This design was run with modified .lib files in place of the original ASAP7 PDK's. Gate delays, capacitances and power were changed (see the excerpt below), so these are not the results of the original ASAP7. The PDK's .lef, .gds and wire RC files are unchanged.

[src/rtl/spi_tx_drain.sv]
// spi_tx_drain: SPI mode-0 master that drains a FWFT TX FIFO; define SPI_TX_LSB_FIRST_EN for LSB-first shifting
module spi_tx_drain #(
  parameter int DATA_WIDTH = 8,
  parameter int FIFO_DEPTH = 8,
  parameter int CNT_W      = $clog2(FIFO_DEPTH + 1),
  parameter int CLK_DIV    = 4
) (
  input  logic                  PCLK,
  input  logic                  PRESETn,
  input  logic                  enable,
  input  logic [CNT_W-1:0]      fifo_cnt,
  input  logic [DATA_WIDTH-1:0] fifo_rdata,
  output logic                  fifo_pop,
  output logic                  SCLK,
  output logic                  MOSI,
  output logic                  CS_n,
  output logic                  busy,
  output logic                  tx_done,
  output logic [CNT_W-1:0]      words_sent
);
  localparam int DIV_W = CLK_DIV > 1 ? $clog2(CLK_DIV) : 1;
  localparam int BIT_W = DATA_WIDTH > 1 ? $clog2(DATA_WIDTH) : 1;
  localparam logic [DIV_W-1:0] DIV_LAST = DIV_W'(CLK_DIV - 1);
  localparam logic [BIT_W-1:0] BIT_LAST = BIT_W'(DATA_WIDTH - 1);
  typedef enum logic [1:0] {IDLE, LOAD, SHIFT, GAP} state_e;
  state_e                state_q, state_d;
  logic [DATA_WIDTH-1:0] sr_q, sr_d, shifted;
  logic [DIV_W-1:0]      div_q, div_d;
  logic [BIT_W-1:0]      bit_q, bit_d;
  logic                  sclk_q, sclk_d, mosi_q, mosi_d, cs_n_q, cs_n_d, done_q, done_d;
  logic [CNT_W-1:0]      words_q, words_d;
  logic                  can_pop, tick, head_bit, next_bit;
`ifdef SPI_TX_LSB_FIRST_EN
  assign shifted  = sr_q >> 1;
  assign head_bit = sr_q[0];
  assign next_bit = shifted[0];
`else
  assign shifted  = sr_q << 1;
  assign head_bit = sr_q[DATA_WIDTH-1];
  assign next_bit = shifted[DATA_WIDTH-1];
`endif
  assign can_pop    = PRESETn && enable && fifo_cnt != '0;
  assign tick       = div_q == DIV_LAST;
  assign SCLK       = sclk_q;
  assign MOSI       = mosi_q;
  assign CS_n       = cs_n_q;
  assign tx_done    = done_q;
  assign words_sent = words_q;
  assign busy       = state_q != IDLE;
  // next-state: pop/load, SCLK generation, shifting on falling edges, end-of-frame gap
  always_comb begin
    state_d  = state_q;
    sr_d     = sr_q;
    div_d    = div_q;
    bit_d    = bit_q;
    sclk_d   = sclk_q;
    mosi_d   = mosi_q;
    cs_n_d   = cs_n_q;
    done_d   = 1'b0;
    words_d  = words_q;
    fifo_pop = 1'b0;
    case (state_q)
      IDLE: if (can_pop) begin
        fifo_pop = 1'b1;
        sr_d     = fifo_rdata;
        cs_n_d   = 1'b0;
        state_d  = LOAD;
      end
      LOAD: begin
        mosi_d  = head_bit;
        div_d   = '0;
        bit_d   = '0;
        state_d = SHIFT;
      end
      SHIFT: begin
        div_d = tick ? '0 : div_q + 1'b1;
        if (tick) begin
          sclk_d = ~sclk_q;
          if (sclk_q) begin
            sr_d   = shifted;
            mosi_d = next_bit;
            bit_d  = bit_q + 1'b1;
            if (bit_q == BIT_LAST) begin
              words_d  = words_q + 1'b1;
              fifo_pop = can_pop;
              sr_d     = can_pop ? fifo_rdata : shifted;
              state_d  = can_pop ? LOAD : GAP;
            end
          end
        end
      end
      GAP: begin
        div_d = tick ? '0 : div_q + 1'b1;
        if (tick) begin
          cs_n_d  = 1'b1;
          done_d  = 1'b1;
          state_d = IDLE;
        end
      end
      default: state_d = IDLE;
    endcase
  end
  // state and pin registers; reset aborts any transfer immediately
  always_ff @(posedge PCLK or negedge PRESETn) begin
    if (!PRESETn) begin
      state_q <= IDLE;
      sr_q    <= '0;
      div_q   <= '0;
      bit_q   <= '0;
      sclk_q  <= 1'b0;
      mosi_q  <= 1'b0;
      cs_n_q  <= 1'b1;
      done_q  <= 1'b0;
      words_q <= '0;
    end else begin
      state_q <= state_d;
      sr_q    <= sr_d;
      div_q   <= div_d;
      bit_q   <= bit_d;
      sclk_q  <= sclk_d;
      mosi_q  <= mosi_d;
      cs_n_q  <= cs_n_d;
      done_q  <= done_d;
      words_q <= words_d;
    end
  end
endmodule

[config.mk]
export PLATFORM = asap7
export DESIGN_NAME = spi_tx_drain
export DESIGN_NICKNAME = d
export VERILOG_FILES = /design/src/rtl/spi_tx_drain.sv
export SDC_FILE = /design/constraint.sdc
export NUM_CORES = 1
export LEC_CHECK = 0
export BC_NLDM_LIB_FILES = /design/modified/asap7sc7p5t_AO_RVT_FF_nldm_211120.lib /design/modified/asap7sc7p5t_INVBUF_RVT_FF_nldm_220122.lib /design/modified/asap7sc7p5t_OA_RVT_FF_nldm_211120.lib /design/modified/asap7sc7p5t_SIMPLE_RVT_FF_nldm_211120.lib /design/modified/asap7sc7p5t_SEQ_RVT_FF_nldm_220123.lib
export BUFFER_PORTS_ARGS = -buffer_cell BUFx3_ASAP7_75t_R
export CAP_MARGIN = 20
export CORE_ASPECT_RATIO = 1.4
export CORE_MARGIN = 2.5
export CORE_UTILIZATION = 57
export CORNER = BC
export DETAILED_ROUTE_END_ITERATION = 10
export GPL_TIMING_DRIVEN = 0
export PLACE_DENSITY = 0.84
export SYNTH_ARGS = -nofsm -noshare
export SYNTH_HDL_FRONTEND = slang
export SYNTH_SLANG_ARGS = --single-unit
[constraint.sdc]
# times in ps, capacitances in fF
create_clock -name PCLK -period 575 [get_ports PCLK]
set_clock_uncertainty 15 [all_clocks]
set_input_delay 115 -clock PCLK [delete_from_list [all_inputs] [get_ports PCLK]]
set_output_delay 115 -clock PCLK [all_outputs]
set_load 0.5 [all_outputs]
[asap7_excerpts/config.mk]
# From asap7/config.mk (excerpt)
# A value set with ?= is a default, which the design's own settings replace.
export DONT_USE_CELLS          = *x1p*_ASAP7* *xp*_ASAP7*
export DONT_USE_CELLS          += SDF* ICG*
export IO_PLACER_H             ?= M4
export IO_PLACER_V             ?= M5
export PLACE_DENSITY ?= 0.60
export MIN_ROUTING_LAYER       ?= M2
export MIN_CLK_ROUTING_LAYER   ?= M4
export MAX_ROUTING_LAYER       ?= M7
[asap7_excerpts/tech.lef]
# From asap7/lef/asap7_tech_1x_201209.lef (excerpt)
LAYER M2
  TYPE ROUTING ;
  DIRECTION HORIZONTAL ;
  WIDTH 0.018 ;
  PITCH 0.045 0.036 ;
END M2
LAYER M3
  TYPE ROUTING ;
  DIRECTION VERTICAL ;
  PITCH 0.036 ;
  WIDTH 0.018 ;
END M3
LAYER M4
  TYPE ROUTING ;
  DIRECTION HORIZONTAL ;
  PITCH 0.048 ;
  WIDTH 0.024 ;
END M4
LAYER M5
  TYPE ROUTING ;
  DIRECTION VERTICAL ;
  PITCH 0.048 ;
  WIDTH 0.024 ;
END M5
LAYER M6
  TYPE ROUTING ;
  DIRECTION HORIZONTAL ;
  PITCH 0.064 ;
  WIDTH 0.032 ;
END M6
LAYER M7
  TYPE ROUTING ;
  DIRECTION VERTICAL ;
  PITCH 0.064 ;
  WIDTH 0.032 ;
  TYPE ROUTING ;
  DIRECTION VERTICAL ;
END M7
# From asap7/lef/asap7sc7p5t_28_R_1x_220121a.lef (excerpt)
SITE asap7sc7p5t
  CLASS CORE ;
  SIZE 0.054 BY 0.270 ;
END asap7sc7p5t
[asap7_excerpts/setRC.tcl]
# From asap7/setRC.tcl (excerpt)
# Resistance in kohm and capacitance in fF, per um of wire. Final timing uses extracted values instead.
set_layer_rc -layer M2 -resistance 4.62311E-02 -capacitance 1.84542E-01
set_layer_rc -layer M3 -resistance 3.63251E-02 -capacitance 1.53955E-01
set_layer_rc -layer M4 -resistance 2.03083E-02 -capacitance 1.89434E-01
set_layer_rc -layer M5 -resistance 1.93005E-02 -capacitance 1.71593E-01
set_layer_rc -layer M6 -resistance 1.18619E-02 -capacitance 1.76146E-01
set_layer_rc -layer M7 -resistance 1.25311E-02 -capacitance 1.47030E-01
set_wire_rc -signal -resistance 3.23151E-02 -capacitance 1.73323E-01
set_wire_rc -clock -resistance 5.13971E-02 -capacitance 1.44549E-01
[asap7_excerpts/modified/cells.lib]
/* modified .lib (not the original values) */
/* An excerpt, not the whole library; the values are the modified ones that the flow read. Cells:
   for some kinds of gate, the type with the most total area after synthesis (run 1). It also covers
   part of the worst setup path after layout (run 1). Some of that path's arcs have their delay
   table, with only the index points near the path's slews and loads. The other tables are samples,
   cut to their first index points. Units and nominal conditions, the same in each file, are given
   once. Everything else is left out. */
/* /design/modified/asap7sc7p5t_AO_RVT_FF_nldm_211120.lib (modified) */
library (asap7sc7p5t_AO_RVT_FF_nldm_211120) {
  delay_model : table_lookup;
  capacitive_load_unit (1,ff);
  leakage_power_unit : "1pW";
  time_unit : "1ps";
  voltage_unit : "1V";
  nom_voltage : 0.77;
  lu_table_template (delay_template_7x7_x1) {
    variable_1 : input_net_transition;
    variable_2 : total_output_net_capacitance;
  }
  cell (AO32x1_ASAP7_75t_R) {
    area : 0.11664;
    leakage_power () {
      value : 112.659;
    }
    pin (Y) {
      direction : output;
      function : "(A1 * A2 * A3) + (B1 * B2)";
      timing () {
        related_pin : "A1";
        timing_sense : positive_unate;
        timing_type : combinational;
        cell_rise (delay_template_7x7_x1) {
          index_1 ("5, 10");
          index_2 ("0.72, 1.44");
          values ( \
            "18.1021, 20.9911", \
            "19.5638, 22.4464" \
          );
        }
      }
    }
    pin (A1) {
      direction : input;
      capacitance : 0.683798;
    }
    pin (A2) {
      direction : input;
      capacitance : 0.577777;
    }
    pin (A3) {
      direction : input;
      capacitance : 0.636461;
    }
    pin (B1) {
      direction : input;
      capacitance : 0.597668;
    }
    pin (B2) {
      direction : input;
      capacitance : 0.544999;
    }
  }
}
/* /design/modified/asap7sc7p5t_INVBUF_RVT_FF_nldm_220122.lib (modified) */
library (asap7sc7p5t_INVBUF_RVT_FF_nldm_211120) {
  lu_table_template (delay_template_7x7_x1) {
    variable_1 : input_net_transition;
    variable_2 : total_output_net_capacitance;
  }
  power_lut_template (power_template_7x7_x1) {
    variable_1 : input_transition_time;
    variable_2 : total_output_net_capacitance;
  }
  cell (BUFx3_ASAP7_75t_R) {
    area : 0.08748;
    pin (Y) {
      direction : output;
      function : "A";
      timing () {
        related_pin : "A";
        timing_sense : positive_unate;
        timing_type : combinational;
        cell_rise (delay_template_7x7_x1) {
          index_1 ("5, 10");
          index_2 ("1.44, 2.88");
          values ( \
            "11.8311, 13.5361", \
            "13.3904, 15.0732" \
          );
        }
      }
    }
    pin (A) {
      direction : input;
      capacitance : 0.950113;
    }
  }
  cell (BUFx6f_ASAP7_75t_R) {
    area : 0.1458;
    leakage_power () {
      value : 459.237;
    }
    pin (Y) {
      direction : output;
      function : "A";
    }
    pin (A) {
      direction : input;
      capacitance : 1.82643;
    }
  }
  cell (INVx1_ASAP7_75t_R) {
    area : 0.04374;
    leakage_power () {
      value : 59.0353;
    }
    pin (Y) {
      direction : output;
      function : "!A";
      timing () {
        related_pin : "A";
        timing_sense : negative_unate;
        timing_type : combinational;
        cell_rise (delay_template_7x7_x1) {
          index_1 ("5, 10, 20");
          index_2 ("0.72, 1.44, 2.88");
          values ( \
            "6.79544, 9.37931, 14.439", \
            "8.72925, 11.5796, 16.6164", \
            "11.466, 15.2521, 21.2181" \
          );
        }
      }
      internal_power () {
        related_pin : "A";
        rise_power (power_template_7x7_x1) {
          index_1 ("5, 10, 20");
          index_2 ("0.72, 1.44, 2.88");
          values ( \
            "0.182653, 0.188116, 0.192598", \
            "0.175864, 0.179152, 0.182479", \
            "0.178235, 0.17952, 0.180592" \
          );
        }
      }
    }
    pin (A) {
      direction : input;
      capacitance : 0.670042;
    }
  }
}
/* /design/modified/asap7sc7p5t_OA_RVT_FF_nldm_211120.lib (modified) */
library (asap7sc7p5t_OA_RVT_FF_nldm_211120) {
  lu_table_template (delay_template_7x7_x1) {
    variable_1 : input_net_transition;
    variable_2 : total_output_net_capacitance;
  }
  power_lut_template (power_template_7x7_x1) {
    variable_1 : input_transition_time;
    variable_2 : total_output_net_capacitance;
  }
  cell (OA21x2_ASAP7_75t_R) {
    area : 0.10206;
    leakage_power () {
      value : 169.302;
    }
    pin (Y) {
      direction : output;
      function : "(A1 * B) + (A2 * B)";
      timing () {
        related_pin : "A2";
        timing_sense : positive_unate;
        timing_type : combinational;
        cell_rise (delay_template_7x7_x1) {
          index_1 ("10, 20");
          index_2 ("1.44, 2.88");
          values ( \
            "17.92, 20.6621", \
            "20.8643, 23.5993" \
          );
        }
      }
      internal_power () {
        related_pin : "B";
        when : "(!A1 * A2)";
        rise_power (power_template_7x7_x1) {
          index_1 ("5, 10");
          index_2 ("1.44, 2.88");
          values ( \
            "0.344916, 0.360878", \
            "0.335544, 0.350446" \
          );
        }
      }
    }
    pin (A1) {
      direction : input;
      capacitance : 0.581256;
    }
    pin (A2) {
      direction : input;
      capacitance : 0.609581;
    }
    pin (B) {
      direction : input;
      capacitance : 0.598142;
    }
  }
}
/* /design/modified/asap7sc7p5t_SIMPLE_RVT_FF_nldm_211120.lib (modified) */
library (asap7sc7p5t_SIMPLE_RVT_FF_nldm_250407) {
  lu_table_template (delay_template_7x7) {
    variable_1 : input_net_transition;
    variable_2 : total_output_net_capacitance;
  }
  cell (AND2x2_ASAP7_75t_R) {
    area : 0.08748;
    cell_leakage_power : 110.581;
    leakage_power () {
      value : 110.581;
    }
    pin (Y) {
      direction : output;
      function : "(A * B)";
      timing () {
        related_pin : "B";
        timing_sense : positive_unate;
        timing_type : combinational;
        cell_rise (delay_template_7x7) {
          index_1 ("40, 80");
          index_2 ("1.44, 2.88");
          values ( \
            "30.192, 33.6596", \
            "36.4303, 39.9614" \
          );
        }
      }
    }
    pin (A) {
      direction : input;
      capacitance : 0.797393;
    }
    pin (B) {
      direction : input;
      capacitance : 0.813586;
    }
  }
  cell (NAND2x1_ASAP7_75t_R) {
    area : 0.08748;
    cell_leakage_power : 144.585;
    leakage_power () {
      value : 144.585;
    }
    pin (Y) {
      direction : output;
      function : "(!A) + (!B)";
      timing () {
        related_pin : "A";
        timing_sense : negative_unate;
        timing_type : combinational;
        cell_rise (delay_template_7x7) {
          index_1 ("5, 10, 20");
          index_2 ("0.72, 1.44, 2.88");
          values ( \
            "6.2815, 7.90333, 11.0559", \
            "7.60912, 9.24064, 12.4147", \
            "9.95838, 11.8996, 15.1988" \
          );
        }
      }
    }
    pin (A) {
      direction : input;
      capacitance : 1.13293;
    }
    pin (B) {
      direction : input;
      capacitance : 1.13458;
    }
  }
  cell (NOR2x1_ASAP7_75t_R) {
    area : 0.08748;
    cell_leakage_power : 49.084;
    leakage_power () {
      value : 49.084;
    }
    pin (Y) {
      direction : output;
      function : "(!A * !B)";
      timing () {
        related_pin : "B";
        timing_sense : negative_unate;
        timing_type : combinational;
        cell_rise (delay_template_7x7) {
          index_1 ("10, 20, 40");
          index_2 ("2.88, 5.76, 11.52, 23.04");
          values ( \
            "14.8352, 23.1864, 39.7216, 72.6952", \
            "18.3326, 26.7252, 43.2932, 76.3034", \
            "23.4496, 33.7009, 50.5298, 83.4796" \
          );
        }
      }
    }
    pin (A) {
      direction : input;
      capacitance : 1.38359;
    }
    pin (B) {
      direction : input;
      capacitance : 1.40232;
    }
  }
  cell (OR3x1_ASAP7_75t_R) {
    area : 0.08748;
    cell_leakage_power : 124.499;
    leakage_power () {
      value : 124.499;
    }
    pin (Y) {
      direction : output;
      function : "(A) + (B) + (C)";
    }
    pin (A) {
      direction : input;
      capacitance : 0.92171;
    }
    pin (B) {
      direction : input;
      capacitance : 0.864594;
    }
    pin (C) {
      direction : input;
      capacitance : 0.911238;
    }
  }
  cell (OR4x2_ASAP7_75t_R) {
    area : 0.11664;
    pin (Y) {
      direction : output;
      function : "(A) + (B) + (C) + (D)";
      timing () {
        related_pin : "B";
        timing_sense : positive_unate;
        timing_type : combinational;
        cell_fall (delay_template_7x7) {
          index_1 ("20, 40, 80, 160");
          index_2 ("2.88, 5.76");
          values ( \
            "43.8183, 50.1647", \
            "49.1981, 55.5282", \
            "57.9349, 64.4784", \
            "72.3926, 79.1726" \
          );
        }
      }
    }
    pin (A) {
      direction : input;
      capacitance : 0.926304;
    }
    pin (B) {
      direction : input;
      capacitance : 0.865698;
    }
    pin (C) {
      direction : input;
      capacitance : 0.862473;
    }
    pin (D) {
      direction : input;
      capacitance : 0.887898;
    }
  }
  cell (TIEHIx1_ASAP7_75t_R) {
    area : 0.04374;
    cell_leakage_power : 0.951331;
    leakage_power () {
      value : 0.951331;
    }
    pin (H) {
      direction : output;
      function : "1";
    }
  }
  cell (XNOR2x2_ASAP7_75t_R) {
    area : 0.16038;
    cell_leakage_power : 172.889;
    leakage_power () {
      value : 172.889;
    }
    pin (Y) {
      direction : output;
      function : "(A * B) + (!A * !B)";
      timing () {
        related_pin : "A";
        timing_sense : non_unate;
        timing_type : combinational;
        cell_rise (delay_template_7x7) {
          index_1 ("5, 10, 20");
          index_2 ("1.44, 2.88, 5.76");
          values ( \
            "24.2603, 26.9132, 31.676", \
            "25.6121, 28.2713, 33.0293", \
            "27.9781, 30.6339, 35.4042" \
          );
        }
      }
    }
    pin (A) {
      direction : input;
      capacitance : 1.16882;
    }
    pin (B) {
      direction : input;
      capacitance : 1.09549;
    }
  }
}
/* /design/modified/asap7sc7p5t_SEQ_RVT_FF_nldm_220123.lib (modified) */
library (asap7sc7p5t_SEQ_RVT_FF_nldm_220123) {
  lu_table_template (delay_template_7x7) {
    variable_1 : input_net_transition;
    variable_2 : total_output_net_capacitance;
  }
  power_lut_template (passive_power_template_7x1) {
    variable_1 : input_transition_time;
  }
  cell (DFFASRHQNx1_ASAP7_75t_R) {
    area : 0.37908;
    leakage_power () {
      value : 194.484;
    }
    pin (QN) {
      direction : output;
      function : "IQN";
      timing () {
        related_pin : "CLK";
        timing_sense : non_unate;
        timing_type : rising_edge;
        cell_fall (delay_template_7x7) {
          index_1 ("20, 40, 80");
          index_2 ("5.76, 11.52, 23.04");
          values ( \
            "54.657, 68.6363, 93.5694", \
            "58.3879, 72.3757, 97.3395", \
            "63.3445, 77.3473, 102.325" \
          );
        }
      }
    }
    pin (CLK) {
      direction : input;
      capacitance : 0.56353;
      internal_power () {
        when : "(!D * !RESETN * !SETN * !QN)";
        rise_power (passive_power_template_7x1) {
          index_1 ("5, 10, 20");
          values ( \
            "0.47499, 0.468117, 0.46146" \
          );
        }
      }
    }
    pin (D) {
      direction : input;
      capacitance : 0.69824;
    }
    pin (RESETN) {
      direction : input;
      capacitance : 0.899258;
    }
    pin (SETN) {
      direction : input;
      capacitance : 1.3042;
    }
    ff (IQN,IQNN) {
      clear : "!SETN";
      clocked_on : "CLK";
      next_state : "!D";
      preset : "!RESETN";
    }
  }
}
The following results are with the modified .lib, not the original.
Word-level counts from Yosys, hierarchy flattened
Index checks and enable logic that the tools add are counted.
W data, S select, Z words.
{"block": "word_totals", "in_bits": 15, "ff_bits": 23, "word_cells": 70, "output_inout_bits": 10}
{"block": "op_classes", "bitwise_logic": 1, "add_sub_neg": 3, "eq_ne": 10, "mux": 31, "reduce_logical": 16}
{"operator": "$mux W8", "count": 5}
{"operator": "$pmux W8 S2", "count": 1}
{"operator": "$mux W2", "count": 7}
{"operator": "$mux W1", "count": 10}
{"operator": "$ne A2 B2 Y1 const B", "count": 5}
{"operator": "$reduce_bool A2 Y1", "count": 5}
{"operator": "$pmux W2 S4", "count": 1}
{"operator": "$reduce_and A4 Y1", "count": 2}
{"operator": "$eq A2 B2 Y1 const B", "count": 3}
{"operator": "$mux W3", "count": 2}
{"operator": "$pmux W1 S2", "count": 3}
{"operator": "$pmux W3 S2", "count": 1}
{"operator": "$reduce_and A3 Y1", "count": 2}
{"operator": "$reduce_and A5 Y1", "count": 1}
{"operator": "$add A4 B1 Y4 const B", "count": 1}
{"operator": "$pmux W2 S2", "count": 1}
{"operator": "$reduce_bool A4 Y1", "count": 1}
{"operator": "$add A3 B1 Y3 const B", "count": 1}
{"operator": "$eq A3 B3 Y1 const B", "count": 1}
{"operator": "$add A2 B1 Y2 const B", "count": 1}
{"operator": "$eq A2 B1 Y1 const B", "count": 1}
{"operator": "$logic_and A1 B1 Y1", "count": 2}
{"operator": "$logic_not A2 Y1", "count": 1}
{"operator": "$reduce_and A2 Y1", "count": 1}
{"operator": "2 further kinds", "count": 2}

Depth between registers and ports, before layout
Gate-level depths: netlist (run 1).
{"block": "logic_depth", "word_depth": 7, "ltp_mapped": 6}

Worst setup path after synthesis (run 1)
Ideal clock, no wire load.
{"block": "synth_path", "path_type": "input to output", "startpoint": "input fifo_cnt[1]", "endpoint": "output fifo_pop", "n_path_buf": 0, "setup_slack_ps": 248.6, "stages": 3, "t_arrival_ps": 196.4, "path_cell_list": "OR4x1 -> AND3x1 -> OA21x2"}
{"block": "synth_between", "elab_chain_cells": 6, "word_cells_on_any_way": 7, "classes_between": "mux: 5; reduce/logical: 2"}
{"item": "start: declaration", "line_no": "11", "text": "input logic [CNT_W-1:0] fifo_cnt,"}
{"item": "$reduce_bool A4 Y1 (*)", "line_no": "42", "text": "assign can_pop = PRESETn && enable && fifo_cnt != '0;"}
{"item": "$logic_and A1 B1 Y1 (*)", "line_no": "42"}
{"item": "$mux W1", "line_no": "83", "text": "if (bit_q == BIT_LAST) begin"}
{"item": "$mux W1", "line_no": "79", "text": "if (sclk_q) begin"}
{"item": "$mux W1", "line_no": "77", "text": "if (tick) begin"}
{"item": "$pmux W1 S2 (*)", "line_no": "62", "text": "case (state_q)"}
{"item": "end: declaration", "line_no": "13", "text": "output logic fifo_pop,"}
Every way passes the cells marked *; elsewhere a longest branch is shown, timed or not.

Worst setup path in the final report (run 1)
{"block": "layout_path", "startpoint": "register div_q[1]", "endpoint": "output fifo_pop"}
{"block": "layout_between", "elab_chain_cells": 3}
{"item": "start: declaration", "line_no": "28", "text": "logic [DIV_W-1:0] div_q, div_d;"}
{"item": "start signal: assignment", "line_no": "118", "text": "div_q <= div_d;"}
{"item": "$eq A2 B2 Y1", "line_no": "43", "text": "assign tick = div_q == DIV_LAST;"}
{"item": "$mux W1", "line_no": "77"}
{"item": "$pmux W1 S2", "line_no": "62"}
No other way between the ends.

Cells and area after synthesis (run 1), for the excerpt's cell types
{"cell_type": "DFFASRHQNx1", "count": 23, "total_area_um2": 8.719}
{"cell_type": "OA21x2", "count": 12, "total_area_um2": 1.225}
{"cell_type": "INVx1", "count": 23, "total_area_um2": 1.006}
{"cell_type": "AO32x1", "count": 8, "total_area_um2": 0.933}
{"cell_type": "XNOR2x2", "count": 3, "total_area_um2": 0.481}
{"cell_type": "AND2x2", "count": 5, "total_area_um2": 0.437}
{"cell_type": "OR3x1", "count": 5, "total_area_um2": 0.437}
{"cell_type": "NAND2x1", "count": 4, "total_area_um2": 0.350}
{"cell_type": "BUFx6f", "count": 2, "total_area_um2": 0.292}
{"cell_type": "NOR2x1", "count": 3, "total_area_um2": 0.262}
{"cell_type": "OR4x2", "count": 1, "total_area_um2": 0.117}
{"cell_type": "TIEHIx1", "count": 1, "total_area_um2": 0.044}
{"cell_type": "other types (15)", "count": 39, "total_area_um2": 4.607}
{"cell_type": "all cells", "count": 129, "total_area_um2": 18.910}

Slew, load and delay along the final worst setup path (run 1)
Loads are pin plus wire capacitance. Wire resistance can move a delay away from a plain table lookup.
{"block": "layout_path_start", "path_type": "register to output", "launch_clock_arrival_ps": 37.5}
{"cell_type": "DFFASRHQNx1", "pins": "CLK -> QN", "edges": "rise -> fall", "input_wire_delay_ps": 0.0, "input_slew_ps": 30.3, "load_cap_fF": 7.70, "cell_delay_ps": 61.0, "out_arrival_ps": 98.5}
{"cell_type": "OR4x2", "pins": "B -> Y", "edges": "fall -> fall", "input_wire_delay_ps": 0.5, "input_slew_ps": 46.7, "load_cap_fF": 4.36, "cell_delay_ps": 53.6, "out_arrival_ps": 152.7}
{"cell_type": "NOR2x1", "pins": "B -> Y", "edges": "fall -> rise", "input_wire_delay_ps": 0.6, "input_slew_ps": 25.6, "load_cap_fF": 5.91, "cell_delay_ps": 28.6, "out_arrival_ps": 182.0}
{"cell_type": "AND2x2", "pins": "B -> Y", "edges": "rise -> rise", "input_wire_delay_ps": 1.2, "input_slew_ps": 48.3, "load_cap_fF": 1.83, "cell_delay_ps": 32.4, "out_arrival_ps": 215.6}
{"cell_type": "OA21x2", "pins": "A2 -> Y", "edges": "rise -> rise", "input_wire_delay_ps": 0.1, "input_slew_ps": 14.3, "load_cap_fF": 1.10, "cell_delay_ps": 18.5, "out_arrival_ps": 234.2}
{"cell_type": "BUFx3", "pins": "A -> Y", "edges": "rise -> rise", "input_wire_delay_ps": 0.1, "input_slew_ps": 8.3, "load_cap_fF": 0.71, "cell_delay_ps": 12.0, "out_arrival_ps": 246.3}
{"block": "layout_path_end", "t_arrival_ps": 246.3, "required_time_ps": 445.0, "setup_slack_ps": 198.7}

The following results are with the modified .lib, not the original.
==> results of run 1 <==
## metal layers
layer / part of all wire / vias up / wire length (um) / track usage
M1: - / 528 / - / -
M2: 0.33 / 777 / 126 / 0.0748
M3: 0.50 / 95 / 189 / 0.0809
M4: 0.13 / 13 / 50 / 0.0216
M5: 0.034 / 0 / 13 / 0.0147
M6: 0 / 0 / 0 / 0
M7: 0 / - / 0 / 0
## final cells by class
cell class | count | area (um2) | share of cell area
flip-flops and latches | 23 | 8.72 | 0.369
multi-input cells | 78 | 8.66 | 0.366
repair buffers | 24 | 2.10 | 0.0888
well taps | 48 | 1.40 | 0.0592
inverters | 23 | 1.01 | 0.0426
tie cells | 23 | 1.01 | 0.0426
plain buffers | 4 | 0.481 | 0.0204
clock buffers | 3 | 0.219 | 0.00925
clock inverters | 1 | 0.0437 | 0.00185
## critical path: cells and delay by family, from the launching register on
family	cells	cell delay, ps
AO/OA/AOI/OAI	1	19
AND/OR/NAND/NOR	3	115
flip-flops	1	61
buffers and inverters	1	12
## synthesized netlist by cell type
cell,count
OA21x2,12
OR5x1,2
OA211x2,2
AND4x1,1
NOR2x1,3
XNOR2x1,2
NOR3x1,1
AO221x1,1
OR4x1,3
DFFASRHQNx1,23
NAND3x1,2
TIEHIx1,1
AND3x1,5
OR4x2,1
BUFx6f,2
AND2x2,5
AO21x1,6
BUFx2,1
AO32x1,8
OR2x2,1
BUFx4f,1
NAND2x1,4
OAI21x1,3
OR3x1,5
INVx1,23
XNOR2x2,3
OA22x2,8
## path summary, 6_finish.rpt
path | from | endpoint | slack, ps | cells after the start
max | div_q[1] | fifo_pop | 199 | 5
min | words_sent[3] | words_sent[3] | 30 | 2
max reg2reg | div_q[1] | sr_q[2] | 336 | 5
min reg2reg | words_sent[3] | words_sent[3] | 30 | 2
max in group asynchronous | PRESETn | CS_n | 451 | 1
min in group asynchronous | PRESETn | words_sent[3] | 66 | 1
## power groups by stage
stage | combinational [mW] | clock (mW) | sequential [mW]
final | 0.195 | 0.0267 | 0.148
after global routing | 0.202 | 0.0284 | 0.149
after CTS | 0.195 | 0.0267 | 0.148
after detailed placement | 0.194 | 0 | 0.150
after global placement | 0.192 | 0 | 0.149
after floorplan | 0.169 | 0 | 0.148
## sequential cells by signal, indices dropped and copies added (netlist names)
| name | count |
|---|---|
| MOSI | 1 |
| SCLK | 1 |
| tx_done | 1 |
| words_sent | 4 |
| CS_n | 1 |
| sr_q | 8 |
| div_q | 2 |
| state_q | 2 |
| bit_q | 3 |
## metrics by stage
stage                     power (mW)  area (um2)
after floorplan                0.317        19.9
after global placement         0.341        23.4
after detailed placement       0.345        23.4
after CTS                      0.369        23.6
after global routing           0.379        23.6
final                          0.369        23.6
## kinds of logic after synthesis
kind of cell | share of synthesized area
other cells | 0.00231
xor+xnor | 0.0439
compound gates | 0.242
flops | 0.461
buf+inv | 0.0786
simple gates | 0.172
==> results.ini, run 1 <==
[drt]
dr_total_vias = 1413
drt_iter0_drc = 56
dr.pass1.iters = 3
wl_per_cell_um = 1.67
post-route-drc-count = 0
drt-total-wl_um = 380
routed_via_density = 6.22
ant_nets = 0

[flow_run]
maxCapViolations = 0

[place]
place_ws_ps = 201
hpwl_um = 302
gp_congestion = 0.474
io_buffer_count = 24
dp_cells = 223

[timing]
setup_tns_ps = 0
hold_viol = 0
rsz0062_at_grt = false
timing.hold.ws_ps = 30.0
period_needed_ps = 376
fmax_mhz = 2660
fin_crit_sh = 0.655
setup_viol = 0
slew_viol_final = 0
worst_pin_slew_ps = 72.9
slew_headroom = 0.772
setup_slack_ps = 199

[synthesis]
synth-seq-cells = 23
synth_top_area_share = 0.461
synthesis.area_um2 = 18.9
synth_top_cell_by_area = DFFASRHQNx1
syn_inst = 129
yosysSeqAreaShare = 0.461
synth_area_leaders = DFFASRHQNx1, OA21x2, OA22x2
ys_types = 27
yosysWarnings = 1
syn_area_per_cell_um2 = 0.147

[setup_path]
worstPathMaxFanout = 8
crit_type = reg -> out
worst_setup_path_end_kind = output pin
crit_arrival_ps = 246
critical-path-slowest-cell = DFFASRHQNx1
slowest_delay_ps = 61
cp_cell_sequence = OR4x2 -> NOR2x1 -> AND2x2 -> OA21x2 -> BUFx3
cp.required_ps = 445
cp-start-kind = flip-flop

[clock_tree]
clk_path_buf_depth = 2
ctsHoldBuffers = 0
ctsResizeCount = 0
cts_setup_buffers = 0
cts_root_buffer = BUFx2
clock_sinks = 23
numCtsBuffers = 3
clock_latency_ps = 39
path_clk_slew_ps = 30
cts_max_level = 1
cts_tree = built

[status]
status = finished clean

[global_route]
track_usage = 0.0394
grt_pass1_wl_um = 608
grt_start_max_net_pins = 25
grt_remaining_overflow = 0
grt_pass1_vias = 1293

[layout]
synthToLayoutAreaGrowth_pct = 25.0
finalNonFillerCells = 227
final_cell_mix = INVx1, BUFx3, DFFASRHQNx1, TIEHIx1, OA21x2
fillers = 177
antennaDiodeCount = 0
drive_gt1_frac = 0.352
final_nets = 195
fin_util = 0.759

[power_and_ir_drop]
leakagePower_nw = 16.7
swShare = 0.334
power_density_nw_per_um2 = 15600
clkPwrFrac = 0.072
power_switching_uw = 123
power_frac_seq = 0.400
power_frac_comb = 0.527
intPower_uw = 246
vdd_ir_drop_max_v = 0.00529

[die]
die-area_um2 = 117
start_util = 0.607
coreArea_um2 = 31.1
die_w_um = 9.87
num_rows = 24
chipHeight_um = 11.8
ios = 25

[min_path]
hp-class = reg -> reg

(Power assumes the default switching activity.)
==> inputs of run 2 (changes only) <==
--- a/config.mk
+++ b/config.mk
@@ -10,11 +10,11 @@
 export CAP_MARGIN = 20
 export CORE_ASPECT_RATIO = 1.4
 export CORE_MARGIN = 2.5
-export CORE_UTILIZATION = 57
+export CORE_UTILIZATION = 56
 export CORNER = BC
 export DETAILED_ROUTE_END_ITERATION = 10
 export GPL_TIMING_DRIVEN = 0
-export PLACE_DENSITY = 0.84
+export PLACE_DENSITY = 0.83
 export SYNTH_ARGS = -nofsm -noshare
 export SYNTH_HDL_FRONTEND = slang
 export SYNTH_SLANG_ARGS = --single-unit
==> constraint.sdc (replaced) <==
# times in ps, capacitances in fF
create_clock -name PCLK -period 360 [get_ports PCLK]
set_clock_uncertainty 15 [all_clocks]
set_input_delay 72 -clock PCLK [delete_from_list [all_inputs] [get_ports PCLK]]
set_output_delay 72 -clock PCLK [all_outputs]
set_load 0.5 [all_outputs]
The following results are with the modified .lib, not the original.
==> run 2 against run 1 <==
  * Utilization shrank 0.84 points
  * Clock-buffer cell count is the same
  * Critical path depth is the same
  * Global-route usage is essentially flat
  * Flip-flop and latch count is the same
  * Cell area is the same
  * Sequential share of layout area is the same
  * Die area grew 0.96%
  * Routed wire length shrank 3.4%
  * Worst setup slack lost 170 ps
  * Non-clock buffer count is the same
  * Critical path type unchanged
  * Highest routed layer unchanged
==> results.ini, run 2 (synthesis results as in run 1) <==
[status]
status = finished clean

[drt]
routed_via_density = 5.97
drt_iter0_drc = 83
dr.pass1.iters = 4
dr_total_vias = 1355
wl_per_cell_um = 1.62
drt-total-wl_um = 367
wl_m2_um = 126
ant_nets = 0
wl_m3_um = 180
post-route-drc-count = 0
wl_m4_um = 37

[global_route]
grt_start_max_net_pins = 25
track_usage = 0.0391
grt_use_m4 = 0.0171
use_m3 = 0.0775
grt_pass1_vias = 1304
grt_pass1_wl_um = 608
busiest_layer = M2
use_m2 = 0.0777
grt_remaining_overflow = 0

[timing]
setup_tns_ps = 0
slew_headroom = 0.774
fin_crit_sh = 0.929
setup_viol = 0
setup_slack_ps = 25.6
hold_viol = 0
period_needed_ps = 334
slew_viol_final = 0
worst_pin_slew_ps = 72.4
fmax_mhz = 2990
rsz0062_at_grt = false

[clock_tree]
clock_latency_ps = 38
cts_tree = built
ctsHoldBuffers = 0
clk_path_buf_depth = 2
clock_sinks = 23
cts_setup_buffers = 0
cts_root_buffer = BUFx2
ctsResizeCount = 0
cts_max_level = 1
numCtsBuffers = 3
path_clk_slew_ps = 31

[setup_path]
worstPathMaxFanout = 8
cp-start-kind = flip-flop
cp.required_ps = 273
worst_setup_path_end_kind = output pin
crit_arrival_ps = 247
crit_type = reg -> out

[layout]
final_nets = 195
synthToLayoutAreaGrowth_pct = 25.0
final_cell_mix = INVx1, BUFx3, DFFASRHQNx1, TIEHIx1, OA21x2
antennaDiodeCount = 0
largest_reg_flops = 8
finalNonFillerCells = 227
drive_gt1_frac = 0.352
fillers = 169
top_register = sr_q

[place]
gp_congestion = 0.478
hpwl_um = 290
dp_cells = 223
io_buffer_count = 24
place_ws_ps = 71.2

[flow_run]
maxCapViolations = 0

[power_and_ir_drop]
leakagePower_nw = 16.7
vdd_ir_drop_max_v = 0.00837
power_density_nw_per_um2 = 24800

[die]
coreArea_um2 = 31.5
die-area_um2 = 118
die_w_um = 9.91
ios = 25
chipHeight_um = 11.9
num_rows = 24
start_util = 0.600

[min_path]
hp-class = in -> async

==> run 2: worst paths after layout <==
check,start,endpoint,slack (ps),cells after the start
setup / recovery,div_q[1],fifo_pop,26,5
hold / removal,PRESETn,tx_done,22,1
setup reg to reg,div_q[1],sr_q[2],122,5
hold reg to reg,words_sent[3],words_sent[3],30,2
max in group asynchronous,PRESETn,CS_n,279,1
min in group PCLK,words_sent[3],words_sent[3],30,2
==> run 2: final cells by class <==
| cell class | instances | area, um2 | area share |
|---|---|---|---|
| plain buffers | 4 | 0.481 | 0.0204 |
| clock buffers | 3 | 0.219 | 0.00925 |
| clock inverters | 1 | 0.0437 | 0.00185 |
| inverters | 23 | 1.01 | 0.0426 |
| multi-input cells | 78 | 8.66 | 0.366 |
| flip-flops and latches | 23 | 8.72 | 0.369 |
| well taps | 48 | 1.40 | 0.0592 |
| tie cells | 23 | 1.01 | 0.0426 |
| repair buffers | 24 | 2.10 | 0.0888 |
==> run 2: routing by layer <==
layer	vias up	part of all wire
M1	529	-
M2	722	0.34
M3	87	0.49
M4	17	0.10
M5	0	0.057
M6	0	0
M7	-	0
==> run 2: worst max-delay path: stages, from the launching register on <==
cell         delay, ps
DFFASRHQNx1         61
OR4x2               54
NOR2x1              29
AND2x2              33
OA21x2              19
BUFx3               12
==> run 2: stage by stage <==
step,hold WS [ps],power (mW),area (um2),util
global route,21.7,0.605,23.6,0.750
global placement,30.6,0.545,23.4,0.742
finish,22.2,0.587,23.6,0.750
detailed placement,30.7,0.548,23.4,0.742
floorplan,28.1,0.507,19.9,-
CTS,23.8,0.588,23.6,0.750
==> run 2: where the power goes <==
group / switching, mW / total, mW / internal, mW
clock: 0.0310 / 0.0421 / 0.0111
combinational: 0.131 / 0.310 / 0.179
sequential: 0.0320 / 0.235 / 0.203
total: 0.194 / 0.587 / 0.393
==> inputs of run 3 (changes only) <==
--- a/config.mk
+++ b/config.mk
@@ -5,16 +5,17 @@
 export SDC_FILE = /design/constraint.sdc
 export NUM_CORES = 1
 export LEC_CHECK = 0
+export ABC_AREA = 1
 export BC_NLDM_LIB_FILES = /design/modified/asap7sc7p5t_AO_RVT_FF_nldm_211120.lib /design/modified/asap7sc7p5t_INVBUF_RVT_FF_nldm_220122.lib /design/modified/asap7sc7p5t_OA_RVT_FF_nldm_211120.lib /design/modified/asap7sc7p5t_SIMPLE_RVT_FF_nldm_211120.lib /design/modified/asap7sc7p5t_SEQ_RVT_FF_nldm_220123.lib
 export BUFFER_PORTS_ARGS = -buffer_cell BUFx3_ASAP7_75t_R
 export CAP_MARGIN = 20
 export CORE_ASPECT_RATIO = 1.4
 export CORE_MARGIN = 2.5
-export CORE_UTILIZATION = 56
+export CORE_UTILIZATION = 57
 export CORNER = BC
 export DETAILED_ROUTE_END_ITERATION = 10
 export GPL_TIMING_DRIVEN = 0
-export PLACE_DENSITY = 0.83
+export PLACE_DENSITY = 0.82
 export SYNTH_ARGS = -nofsm -noshare
 export SYNTH_HDL_FRONTEND = slang
 export SYNTH_SLANG_ARGS = --single-unit
The following results are with the modified .lib, not the original.
==> run 3 against run 2 <==
  * Clock power is 26% higher
  * Largest power group is now registers
  * Critical endpoint unchanged
  * Sequential power is 66% lower
  * Synthesized area is 26% higher
  * Sequential share of layout area is 6.6 points lower
  * Cell area is 22% higher
  * Die area is 12% higher
  * Critical path depth is 2 higher
  * Critical path type unchanged
==> results.ini, run 3 <==
[layout]
finalNonFillerCells = 279
drive_gt1_frac = 0.236
fillers = 218
largest_reg_flops = 8
final_nets = 241
seq_area_um2 = 8.72
finalInstanceArea_um2 = 28.8
final_cell_mix = NAND2x1, BUFx3, DFFASRHQNx1, TIEHIx1, INVx1
synthToLayoutAreaGrowth_pct = 21.0
top_register = sr_q
antennaDiodeCount = 0
final_common_cell = NAND2x1
multi_input_area_um2 = 13.0
fin_util = 0.731

[synthesis]
syn_area_per_cell_um2 = 0.136
synth_top_cell_by_area = DFFASRHQNx1
yosysWarnings = 1
yosysMostFrequentCell = NAND2x1
ys_types = 27
yosys-top-cells-count = NAND2x1, DFFASRHQNx1, INVx1
synth_top_area_share = 0.366
synth_area_leaders = DFFASRHQNx1, NAND2x1, NAND3x1
async_reset_ff_frac = 1.00
synthesis.area_um2 = 23.8
synth_ff_type = DFFASRHQNx1
syn_inst = 175
yosysSeqAreaShare = 0.366
synth-seq-cells = 23

[setup_path]
cp_cell_sequence = INVx6 -> NAND2x2 -> OR3x1 -> INVx2 -> NAND2x2 -> AOI21x1 -> BUFx3
cp.required_ps = 273
slowest_delay_ps = 67
path_buf_inv = 3
worstPathMaxFanout = 6
cp-start-kind = flip-flop
crit_top_cell = NAND2x2
critical-path-slowest-cell = DFFASRHQNx1
crit_type = reg -> out
crit_path_start = state_q[1]
worst_setup_path_end_kind = output pin
crit_arrival_ps = 238
r2r-start = state_q[1]
cp_top_family = flip-flops

[clock_tree]
cts_root_buffer = BUFx2
ctsHoldBuffers = 0
numCtsBuffers = 3
clk_path_buf_depth = 2
cts_setup_buffers = 0
cts_max_level = 1
clock_sinks = 23
clock_latency_ps = 40
cts_tree = built
ctsResizeCount = 0
path_clk_slew_ps = 33

[drt]
dr.pass1.iters = 2
wl_per_cell_um = 1.38
dr_total_vias = 1464
routed_via_density = 5.25
wl_m2_um = 134
drt-total-wl_um = 384
maxUsedRoutingLayer = M5
ant_nets = 0
wl_m4_um = 39
post-route-drc-count = 0
drt_iter0_drc = 24
wl_m3_um = 193

[global_route]
track_usage = 0.0374
grt_pass1_vias = 1490
grt_pass1_wl_um = 668
grt_start_max_net_pins = 25
grt_remaining_overflow = 0

[timing]
hold_viol = 0
setup_slack_ps = 35.1
setup_tns_ps = 0
slew_headroom = 0.765
fin_crit_sh = 0.903
slew_viol_final = 0
rsz0062_at_grt = false
timing.hold.ws_ps = 21.1
setup_viol = 0
period_needed_ps = 325
fmax_mhz = 3080
worst_pin_slew_ps = 75.1

[power_and_ir_drop]
vdd_ir_drop_max_v = 0.00263
power_switching_uw = 42.9
p_total_uw = 145
intPower_uw = 102
power_frac_comb = 0.092
clkPwrFrac = 0.364
power_density_nw_per_um2 = 5040
leakagePower_nw = 26.8
power_frac_seq = 0.544
swShare = 0.296

[die]
ios = 25
die-area_um2 = 132
coreArea_um2 = 39.4
die_w_um = 10.5
start_util = 0.604
chipHeight_um = 12.6
num_rows = 27

[flow_run]
maxCapViolations = 0

[min_path]
hp-class = in -> async

[place]
hpwl_um = 317
gp_congestion = 0.495
io_buffer_count = 24
dp_cells = 275
post_dp_cell_area_um2 = 28.4
place_ws_ps = 52.0

[status]
status = finished clean

[run 3: cell types whose count changed in the layout (fill, tap and decap cells not counted), moves of 4 or more]
| cell | delta |
|---|---|
| NAND2x1 | +56 |
| OR3x1 | -4 |
| AND2x2 | -5 |
| OA21x2 | -11 |
| NAND3x1 | +17 |
| NAND2x2 | +7 |
| AO32x1 | -8 |
| OA22x2 | -8 |
| AND3x1 | -4 |
[run 3: logic make-up (layout without fill, tap and decap cells)]
family	count (synthesis)	count (layout)	synth area share
DFF	23	23	0.366
xor gates and xnor gates	5	5	0.0337
buffers and inverters	34	62	0.0846
other	1	23	0.00184
AOI/OAI and AO/OA	13	13	0.0607
and+or+nand+nor	99	99	0.453
[run 3: worst paths after layout]
| path | to | slack, ps | cells past startpoint |
|---|---|---|---|
| worst max-delay path | fifo_pop | 35 | 7 |
| worst min-delay path | tx_done | 21 | 1 |
| worst max register to register | MOSI | 148 | 7 |
| worst min register to register | div_q[1] | 26 | 1 |
| max in group asynchronous | CS_n | 281 | 1 |
| min in group PCLK | div_q[1] | 26 | 1 |
[run 3: routing by layer]
layer | up-vias | GRT usage
M2 | 785 | 0.0725
M6 | 0 | 0
M4 | 14 | 0.0203
M7 | - | 0
M5 | 0 | 0.0128
M1 | 609 | -
M3 | 56 | 0.0762
[run 3: layout make-up]
| cell class | count | share of cell area |
|---|---|---|
| Clock buffer | 4 | 0.0127 |
| Inverter | 32 | 0.0608 |
| Multi-Input combinational cell | 117 | 0.452 |
| Tap cell | 54 | 0.0547 |
| Sequential cell | 23 | 0.303 |
| Timing Repair Buffer | 24 | 0.0729 |
| Tie cell | 23 | 0.0349 |
| Buffer | 2 | 0.00911 |
[run 3: power groups by stage]
stage                     Sequential [mW]  Clock, mW  Combinational, mW
after global placement             0.0816          0             0.0132
after global routing               0.0790     0.0570             0.0142
after CTS                          0.0790     0.0534             0.0134
after floorplan                    0.0816          0            0.00596
final                              0.0790     0.0529             0.0134
after detailed placement           0.0816          0             0.0134
